$ cat config.mk
export PLATFORM = asap7
export DESIGN_NAME = fifo_wr_arbiter
export DESIGN_NICKNAME = d
export VERILOG_FILES = /design/src/rtl/fifo_arb_pkg.sv /design/src/rtl/rr_pick.sv /design/src/rtl/fifo_wr_arbiter.sv
export SDC_FILE = /design/constraint.sdc
export NUM_CORES = 1
export LEC_CHECK = 0
export BUFFER_PORTS_ARGS = -buffer_cell BUFx2_ASAP7_75t_R
export CAP_MARGIN = 25
export CORE_MARGIN = 2.5
export CORE_UTILIZATION = 47
export CORNER = BC
export CTS_CLUSTER_SIZE = 10
export DETAILED_ROUTE_END_ITERATION = 10
export HOLD_SLACK_MARGIN = 5.0
export PLACE_DENSITY = 0.91
export RECOVER_POWER = 50
export SETUP_SLACK_MARGIN = 10.0
export SLEW_MARGIN = 30
export SYNTH_ARGS = -nofsm -noshare
export SYNTH_HDL_FRONTEND = slang
export SYNTH_SLANG_ARGS = --single-unit
$ cat constraint.sdc
# times in ps, capacitances in fF
create_clock -name clk -period 260 [get_ports clk]
set_clock_uncertainty 20 [all_clocks]
set_input_delay 26 -clock clk [delete_from_list [all_inputs] [get_ports clk]]
set_output_delay 26 -clock clk [all_outputs]
set_load 2 [all_outputs]
$ cat src/rtl/fifo_arb_pkg.sv
`default_nettype none
// ============================================================================
//  Package     : fifo_arb_pkg
//  Description : Shared types, defaults and helpers for the FIFO write-port
//                round-robin arbiter.
//  Revision    : 1.0  initial release
// ============================================================================
package fifo_arb_pkg;

    localparam int N_REQ_DEF = 4;
    localparam int DW_DEF    = 8;
    localparam int BURST_DEF = 4;

    typedef enum logic [0:0] {
        IDLE = 1'b0,
        XFER = 1'b1
    } arb_state_t;

    // Ceiling log2, returns at least 1 so it is always usable as a width
    function automatic int clog2(input int n);
        int r;
        r = 1;
        for (int i = 1; i < 31; i++) begin
            if ((1 << i) < n) begin
                r = i + 1;
            end
        end
        return r;
    endfunction

endpackage : fifo_arb_pkg
`default_nettype wire

$ cat src/rtl/rr_pick.sv
`default_nettype none
// ============================================================================
//  Module      : rr_pick
//  Description : Combinational rotate-priority selector. Searches req starting
//                one position after 'last', wrapping mod N_REQ, and returns
//                the first set index.
//  Revision    : 1.0  initial release
// ============================================================================
module rr_pick
    import fifo_arb_pkg::*;
#(
    parameter int N_REQ = N_REQ_DEF,
    parameter int OW    = clog2(N_REQ)
) (
    input  logic [N_REQ-1:0] req,
    input  logic [OW-1:0]    last,
    output logic             found,
    output logic [OW-1:0]    idx
);

    logic [OW-1:0] w_cand;

    // Walk the candidates nearest-first; the first hit wins
    always_comb begin
        found  = 1'b0;
        idx    = last;
        w_cand = '0;
        for (int k = 1; k <= N_REQ; k++) begin
            w_cand = OW'((int'(last) + k) % N_REQ);
            if (!found && req[w_cand]) begin
                found = 1'b1;
                idx   = w_cand;
            end
        end
    end

endmodule : rr_pick
`default_nettype wire

$ cat src/rtl/fifo_wr_arbiter.sv
`default_nettype none
// ============================================================================
//  Module      : fifo_wr_arbiter
//  Description : Round-robin arbiter sharing one FIFO write port between
//                N_REQ producers, granting bounded bursts of up to BURST beats.
//  Revision    : 1.0  initial release
// ============================================================================
module fifo_wr_arbiter
    import fifo_arb_pkg::*;
#(
    parameter int N_REQ = N_REQ_DEF,
    parameter int DW    = DW_DEF,
    parameter int BURST = BURST_DEF
) (
    input  logic                    clk,
    input  logic                    rst,
    input  logic [N_REQ-1:0]        req,
    input  logic [N_REQ*DW-1:0]     req_data,
    output logic [N_REQ-1:0]        gnt,
    output logic [N_REQ-1:0]        ack,
    input  logic                    buf_full,
    output logic                    wr_en,
    output logic [DW-1:0]           buf_in,
    output logic [clog2(N_REQ)-1:0] owner,
    output logic                    busy
);

    localparam int OW = clog2(N_REQ);
    localparam int CW = clog2(BURST + 1);
    localparam logic [CW-1:0] C_LAST_BEAT = CW'(BURST - 1);
    localparam logic [OW-1:0] C_OWNER_RST = OW'(N_REQ - 1);

    arb_state_t       r_state, w_next_state;
    logic [OW-1:0]    r_owner, w_next_owner;
    logic [N_REQ-1:0] r_gnt,   w_next_gnt;
    logic [CW-1:0]    r_cnt,   w_next_cnt;

    logic             w_found;
    logic [OW-1:0]    w_pick;
    logic             w_beat;

    rr_pick #(
        .N_REQ (N_REQ),
        .OW    (OW)
    ) u_rr_pick (
        .req   (req),
        .last  (r_owner),
        .found (w_found),
        .idx   (w_pick)
    );

    // A beat is accepted when the owner still presents data and the FIFO has room
    assign w_beat = (r_state == XFER) && req[r_owner] && !buf_full;

    assign wr_en  = w_beat;
    assign buf_in = w_beat ? req_data[r_owner*DW +: DW] : '0;
    assign ack    = w_beat ? r_gnt : '0;
    assign gnt    = r_gnt;
    assign owner  = r_owner;
    assign busy   = (r_state == XFER);

    // Next-state: grant on request in IDLE; in XFER end on drop or last beat
    always_comb begin
        w_next_state = r_state;
        w_next_owner = r_owner;
        w_next_gnt   = r_gnt;
        w_next_cnt   = r_cnt;
        case (r_state)
            IDLE: begin
                if (w_found) begin
                    w_next_state         = XFER;
                    w_next_owner         = w_pick;
                    w_next_gnt           = '0;
                    w_next_gnt[w_pick]   = 1'b1;
                    w_next_cnt           = '0;
                end
            end
            XFER: begin
                if (!req[r_owner]) begin
                    w_next_state = IDLE;
                    w_next_gnt   = '0;
                end else if (w_beat) begin
                    if (r_cnt == C_LAST_BEAT) begin
                        w_next_state = IDLE;
                        w_next_gnt   = '0;
                    end else begin
                        w_next_cnt = r_cnt + CW'(1);
                    end
                end
                // buf_full with req held: everything holds (stall)
            end
            default: begin
                w_next_state = IDLE;
                w_next_gnt   = '0;
            end
        endcase
    end

    // State, owner, grant and beat counter registers
    always_ff @(posedge clk or posedge rst) begin
        if (rst) begin
            r_state <= IDLE;
            r_owner <= C_OWNER_RST;
            r_gnt   <= '0;
            r_cnt   <= '0;
        end else begin
            r_state <= w_next_state;
            r_owner <= w_next_owner;
            r_gnt   <= w_next_gnt;
            r_cnt   <= w_next_cnt;
        end
    end

endmodule : fifo_wr_arbiter
`default_nettype wire

* Yosys cells after proc, flatten, opt, wreduce, memory -nomap -nowiden
Index checks and enable logic that the tools add are counted.
** Cells by class
- Shift-type cells :: 1
- Equality and inequality tests :: 7
- Bitwise operators :: 1
- Add/subtract/negate cells :: 5
- Reduce and logical (&&, ||, !) cells :: 13
- Muxes and demuxes :: 37
- Order comparisons :: 7
** Operators with widths (count)
- 32-bit by 6-bit indexed part select with 8-bit output :: 1
- 4-bit two-way mux :: 5
- 2-bit by 3-bit less-than comparator with 1-bit output, second input constant :: 6
- 1-bit two-way mux :: 14
- 3-bit two-way mux :: 4
- 1-bit binary-select mux with 2-bit select :: 5
- 2-bit two-way mux :: 4
- 8-bit two-way mux :: 1
- 4-bit one-hot mux with 2 select lines :: 1
- 1-bit logical AND :: 6
- 2-bit by 1-bit != test with 1-bit output, second input constant :: 3
- 3-bit one-hot mux with 2 select lines :: 1
- 2-bit by 1-bit adder with 2-bit output, second input constant :: 2
- 2-bit adder, second input constant :: 2
- 1-bit logical NOT :: 4
- 4-bit AND reduction :: 1
- 3-bit by 1-bit adder with 3-bit output, second input constant :: 1
- 3-bit by 2-bit equality test with 1-bit output, second input constant :: 1
- 3-bit by 2-bit != test with 1-bit output, second input constant :: 1
- 3-bit != test, second input constant :: 1
- 3-bit AND reduction :: 1
- 1-bit demux with 2-bit select :: 1
- 2-bit by 1-bit >= comparator with 1-bit output, second input constant :: 1
- 2-bit != test, second input constant :: 1
- 3 further kinds :: 3
** Storage, ports and cells
- Flip-flop bits (word level) :: 10
- Output and inout port bits :: 20
- Input port bits :: 39

* Logic depth before layout (Yosys ltp)
- Depth in word-level cells :: 19
- Depth in mapped cells :: 6
- Gate-level depth less buffers :: 5

* Hierarchy
Synthesis repeated with hierarchy kept, for this count alone.
** Unflattened totals
- Cells, all modules :: 139
- Area, all modules :: 15.601 um^2
** Modules (own cells, without submodules)
- fifo_wr_arbiter :: cells an instance 126, area each 14.390 um^2, times used 1
- rr_pick :: cells an instance 13, area each 1.210 um^2, times used 1

* Worst setup path before layout
Ideal clock, no wire load.
- Kind :: reg2out
- Start :: reg r_owner[0], in the netlist owner[0]
- End :: out buf_in[3]
- Buffers on the path :: 1
- Path slack :: 45.0 ps
- Arrival time :: 169.0 ps
- Required time :: 214.0 ps
- Cell stages (with the launch flop) :: 7
- Cells stage by stage :: DFFASRHQNx1 NAND2x1 OA21x2 AO21x2 NOR3x2 BUFx6f OA211x2
** On the way
- Cells in the longest elaborated chain, start to end :: 5
- Elaborated cells between the ends (all ways) :: 6
- Those cells by class :: 1 x shift; 3 x mux; 2 x reduce/logical
** RTL lines
- from (decl) :: RTL line fifo_wr_arbiter.sv:34 : logic [OW-1:0] r_owner, w_next_owner;
- from (signal assigned) :: RTL line fifo_wr_arbiter.sv:108 : r_owner <= w_next_owner;
- 1-bit binary-select mux with 2-bit select :: RTL line fifo_wr_arbiter.sv:53 : assign w_beat = (r_state == XFER) && req[r_owner] && !buf_full;
- 1-bit two-way mux (not written as such) :: RTL line fifo_wr_arbiter.sv:53
- 1-bit logical AND (2 in a row) :: RTL line fifo_wr_arbiter.sv:53
- net wr_en :: RTL line fifo_wr_arbiter.sv:22 : output logic wr_en,
- 8-bit two-way mux :: RTL line fifo_wr_arbiter.sv:56 : assign buf_in = w_beat ? req_data[r_owner*DW +: DW] : '0;
- to (decl) :: RTL line fifo_wr_arbiter.sv:23 : output logic [DW-1:0] buf_in,
The timed path passes the listed nets, and every way through them passes these cells. The select of a mux whose other input is x is not followed.

* Final worst setup path
- Start :: reg r_owner[0], in the netlist owner[0]
- End :: out buf_in[5]
** On the way
- Cells in the longest elaborated chain, start to end :: 5
- Elaborated cells between the ends (all ways) :: 6
- Those cells by class :: 1 x shift; 3 x mux; 2 x reduce/logical
** RTL lines (RTL line)
- parallel branches: the longest is 4 deep, another holds 32-bit by 6-bit indexed part select with 8-bit output
- 8-bit two-way mux (*) :: fifo_wr_arbiter.sv:56
Mark *: on every way between the ends. The select of a mux whose other input is x is not followed.

==> out/qor.csv <==
stage,metric,value,unit
layout,fin_util,79.9,%
global_route,grt_util_all_layers,5.61,%
route,drtAntennaViolNets,0,
sta,finalCriticalPeriod,256,ps
yosys,synth_warnings,1,
die,die-area,112,µm²
critical_path,crit_path_start_kind,register,
die,die_h,10.6,µm
global_route,grt.overflow.total,0,
critical_path,worstPathBufferInverterCount,2,
route,wl_m4,106,µm
yosys,netlist_instances,126,
global_route,grt_pass1_vias,1541,
route,drcViolationCount,0,
cts,root_buffer,BUFx2,
critical_path,cp-end-kind,output pin,
job,max_cap_violations,0,
global_route,grt_max_degree,12,
cts,cts_tree,done,
die,std_cell_rows,19,
sta,rsz0062_at_grt,true,
placed_design,portBuffers,58,
sta,finalMaxSlewViolations,0,
die,die_x,10.6,µm
yosys,yosysTopAreaCell,DFFASRHQNx1,
sta,worst_slew_pin_slew,80.9,ps
critical_path,required,214,ps
yosys,netlist_area,14.7,µm²
layout,syn_to_final_growth,54.1,%
layout,diodes,0,
power,max-vdd-ir-drop,16000,µV
route,wl,509,µm
yosys,ys_seq_area_share,25.9,%
yosys,syn_area_per_cell,0.116,µm²
critical_path,critical_path_depth,7,
sta,finalSetupViolCount,0,
layout,layout.nets,248,
status,status,completed,
power,power.leakage,13.6,nW
critical_path,path_max_fanout,7,
yosys,synth_cell_types,22,
route,num_vias,1537,
die,start_util,51.9,%
critical_path,crit_path_cell_trace,BUFx6f -> NAND2x1 -> OA21x2 -> AO21x2 -> NOR3x2 -> OA211x2 -> BUFx3,
power,powerDensity,30000,mW/mm²
placed_design,gp_congestion,0.515,
route,m3WireLength,233,µm
worst_hold_path,whs_path_depth,3,
cts,clock_latency,29,ps
sta,fmax,3910,MHz
cts,htree_levels,1,
die,core,28.3,µm²
critical_path,cpMaxStageDelayCell,DFFASRHQNx1,
yosys,ys_ff_latch,10,
cts,cts_sinks,10,
sta,relSlewSlack,74.7,%
worst_hold_path,hp-class,in -> reg,
die,pin_count,59,
route,drt_iter0_drc,27,
critical_path,critPathKind,reg -> out,
cts,clk_pin_slew,13,ps
route,firstDrtPassIters,4,
route,viasPerCell,6.25,
cts,ctsLongestPathBuffers,2,
route,wl_m2,126,µm
layout,nFillCells,131,
cts,cts_buffers,3,
placed_design,place_hpwl,402,µm
layout,multiInputGateArea,9.91,µm²
sta,post-route-period-util,98.3,%
critical_path,critPathTopFamily,compound AO/OA/AOI/OAI gates,
sta,finalHoldViolations,0,
global_route,grt_first_pass_wirelength,783,µm
yosys,synth_area_leaders,"DFFASRHQNx1 26%, AND2x2 13%, AO21x1 13%, OA211x2 8.8%, OAI22x1 6.0%",
yosys,synth_top_area_share,25.9,%
critical_path,reg2reg_depth,7,
sta,layout_setup_ws,4.48,ps
layout,drive_gt1_share,63.5,%
critical_path,cp.arrival,210,ps
critical_path,max_stage_delay,46,ps
route,wl_per_cell,2.07,µm
layout,seqCellArea,3.79,µm²
placed_design,pre_cts_ws,18.9,ps
-- cells in the final DEF, fill, tap and decap left out, drive strengths merged --
master,netlist,routed
TIEHI,1,10
OA21,5,5
NOR3,1,2
OAI22,6,6
OR2,10,10
NAND2,6,6
DFFASRHQN,10,10
NOR2,1,1
AND2,21,21
OA22,1,1
INV,12,12
BUF,8,80
AO21,22,22
OR4,2,2
OA211,11,11
OAI21,5,5
AOI21,2,2
OR3,2,2
-- final timing paths --
check / start / endpoint / slack (ps)
worst max-delay path: owner[0]$_DFFE_PP1P_ / buf_in[5] / 4
worst min-delay path: buf_full / busy$_DFF_PP0_ / 8
worst max register to register: owner[0]$_DFFE_PP1P_ / gnt[1]$_DFFE_PP0P_ / 43
worst min register to register: gnt[3]$_DFFE_PP0P_ / gnt[3]$_DFFE_PP0P_ / 19
max in group asynchronous: rst / owner[0]$_DFFE_PP1P_ / 173
min in group asynchronous: rst / gnt[2]$_DFFE_PP0P_ / 13
-- final cells by class --
cell class                      instances  share of cell area [%]
Tie cell                               10                    1.94
Timing Repair Buffer                   76                    28.3
Sequential cell                        10                    16.8
Inverter                               12                    2.39
Clock buffer                            4                    1.74
Multi-Input combinational cell         96                    43.9
Tap cell                               38                    4.91
-- power by group --
group          internal (W)  switching [W]  total (W)
Clock             0.0000326      0.0000196  0.0000522
Sequential        0.0000804      0.0000294   0.000110
Combinational      0.000279       0.000238   0.000517
Total              0.000392       0.000287   0.000679
-- state kept, by name, indices dropped and copies added (netlist names) --
signal	cells
owner	2
r_cnt	3
gnt	4
busy	1
-- what timing repair did --
action,in CTS,in global routing
hold buffers,2,0
hold endpoints to repair,10,0
setup buffers,9,1
gates resized for setup,18,6
setup endpoints to repair,12,12
pin swaps,13,4
cloned,2,0
-- per-layer routing --
metal  vias to the layer above  track usage, %  share of wire (%)
M4                          28            5.81                 21
M6                           0               0                  0
M3                         126            10.5                 46
M5                           0            3.43                8.1
M1                         588               -                  -
M7                           -               0                  0
M2                         795            8.13                 25
-- stage by stage --
step | power [W] | hold slack (ps) | area (µm²) | instances | setup TNS, ps
floorplan | 0.000459 | 5.00 | 15.0 | 135 | 0
global placement | 0.000528 | 18.7 | 20.1 | 228 | 0
detailed placement | 0.000535 | 19.2 | 20.1 | 228 | 0
CTS | 0.000668 | 5.15 | 22.3 | 245 | 0
global route | 0.000702 | 7.26 | 22.6 | 246 | -2.38
finish | 0.000679 | 8.24 | 22.6 | 246 | 0
-- cell usage after synthesis --
cell type and number:
AND2x2 21, AO21x1 21, AO21x2 1, AOI21x1 2, BUFx2 3, BUFx3 4
BUFx6f 1, DFFASRHQNx1 10, INVx1 11, INVx2 1, NAND2x1 6, NOR2x1 1
NOR3x2 1, OA211x2 11, OA21x2 5, OA22x2 1, OAI21x1 5, OAI22x1 6
OR2x2 10, OR3x1 2, OR4x1 2, TIEHIx1 1
-- worst min-delay path: stages --
cell	delay, ps
BUFx2	19
OAI21x1	15
OAI21x1	8
-- cells by family (layout without fill, tap and decap cells) --
group | Yosys count | after routing | share of synthesized area [%]
compound gates | 52 | 52 | 38.0
other cells | 1 | 10 | 0.299
buf+inv | 20 | 92 | 8.56
flops | 10 | 10 | 25.9
simple gates | 43 | 44 | 27.3
Power figures use the tool's default switching activity.
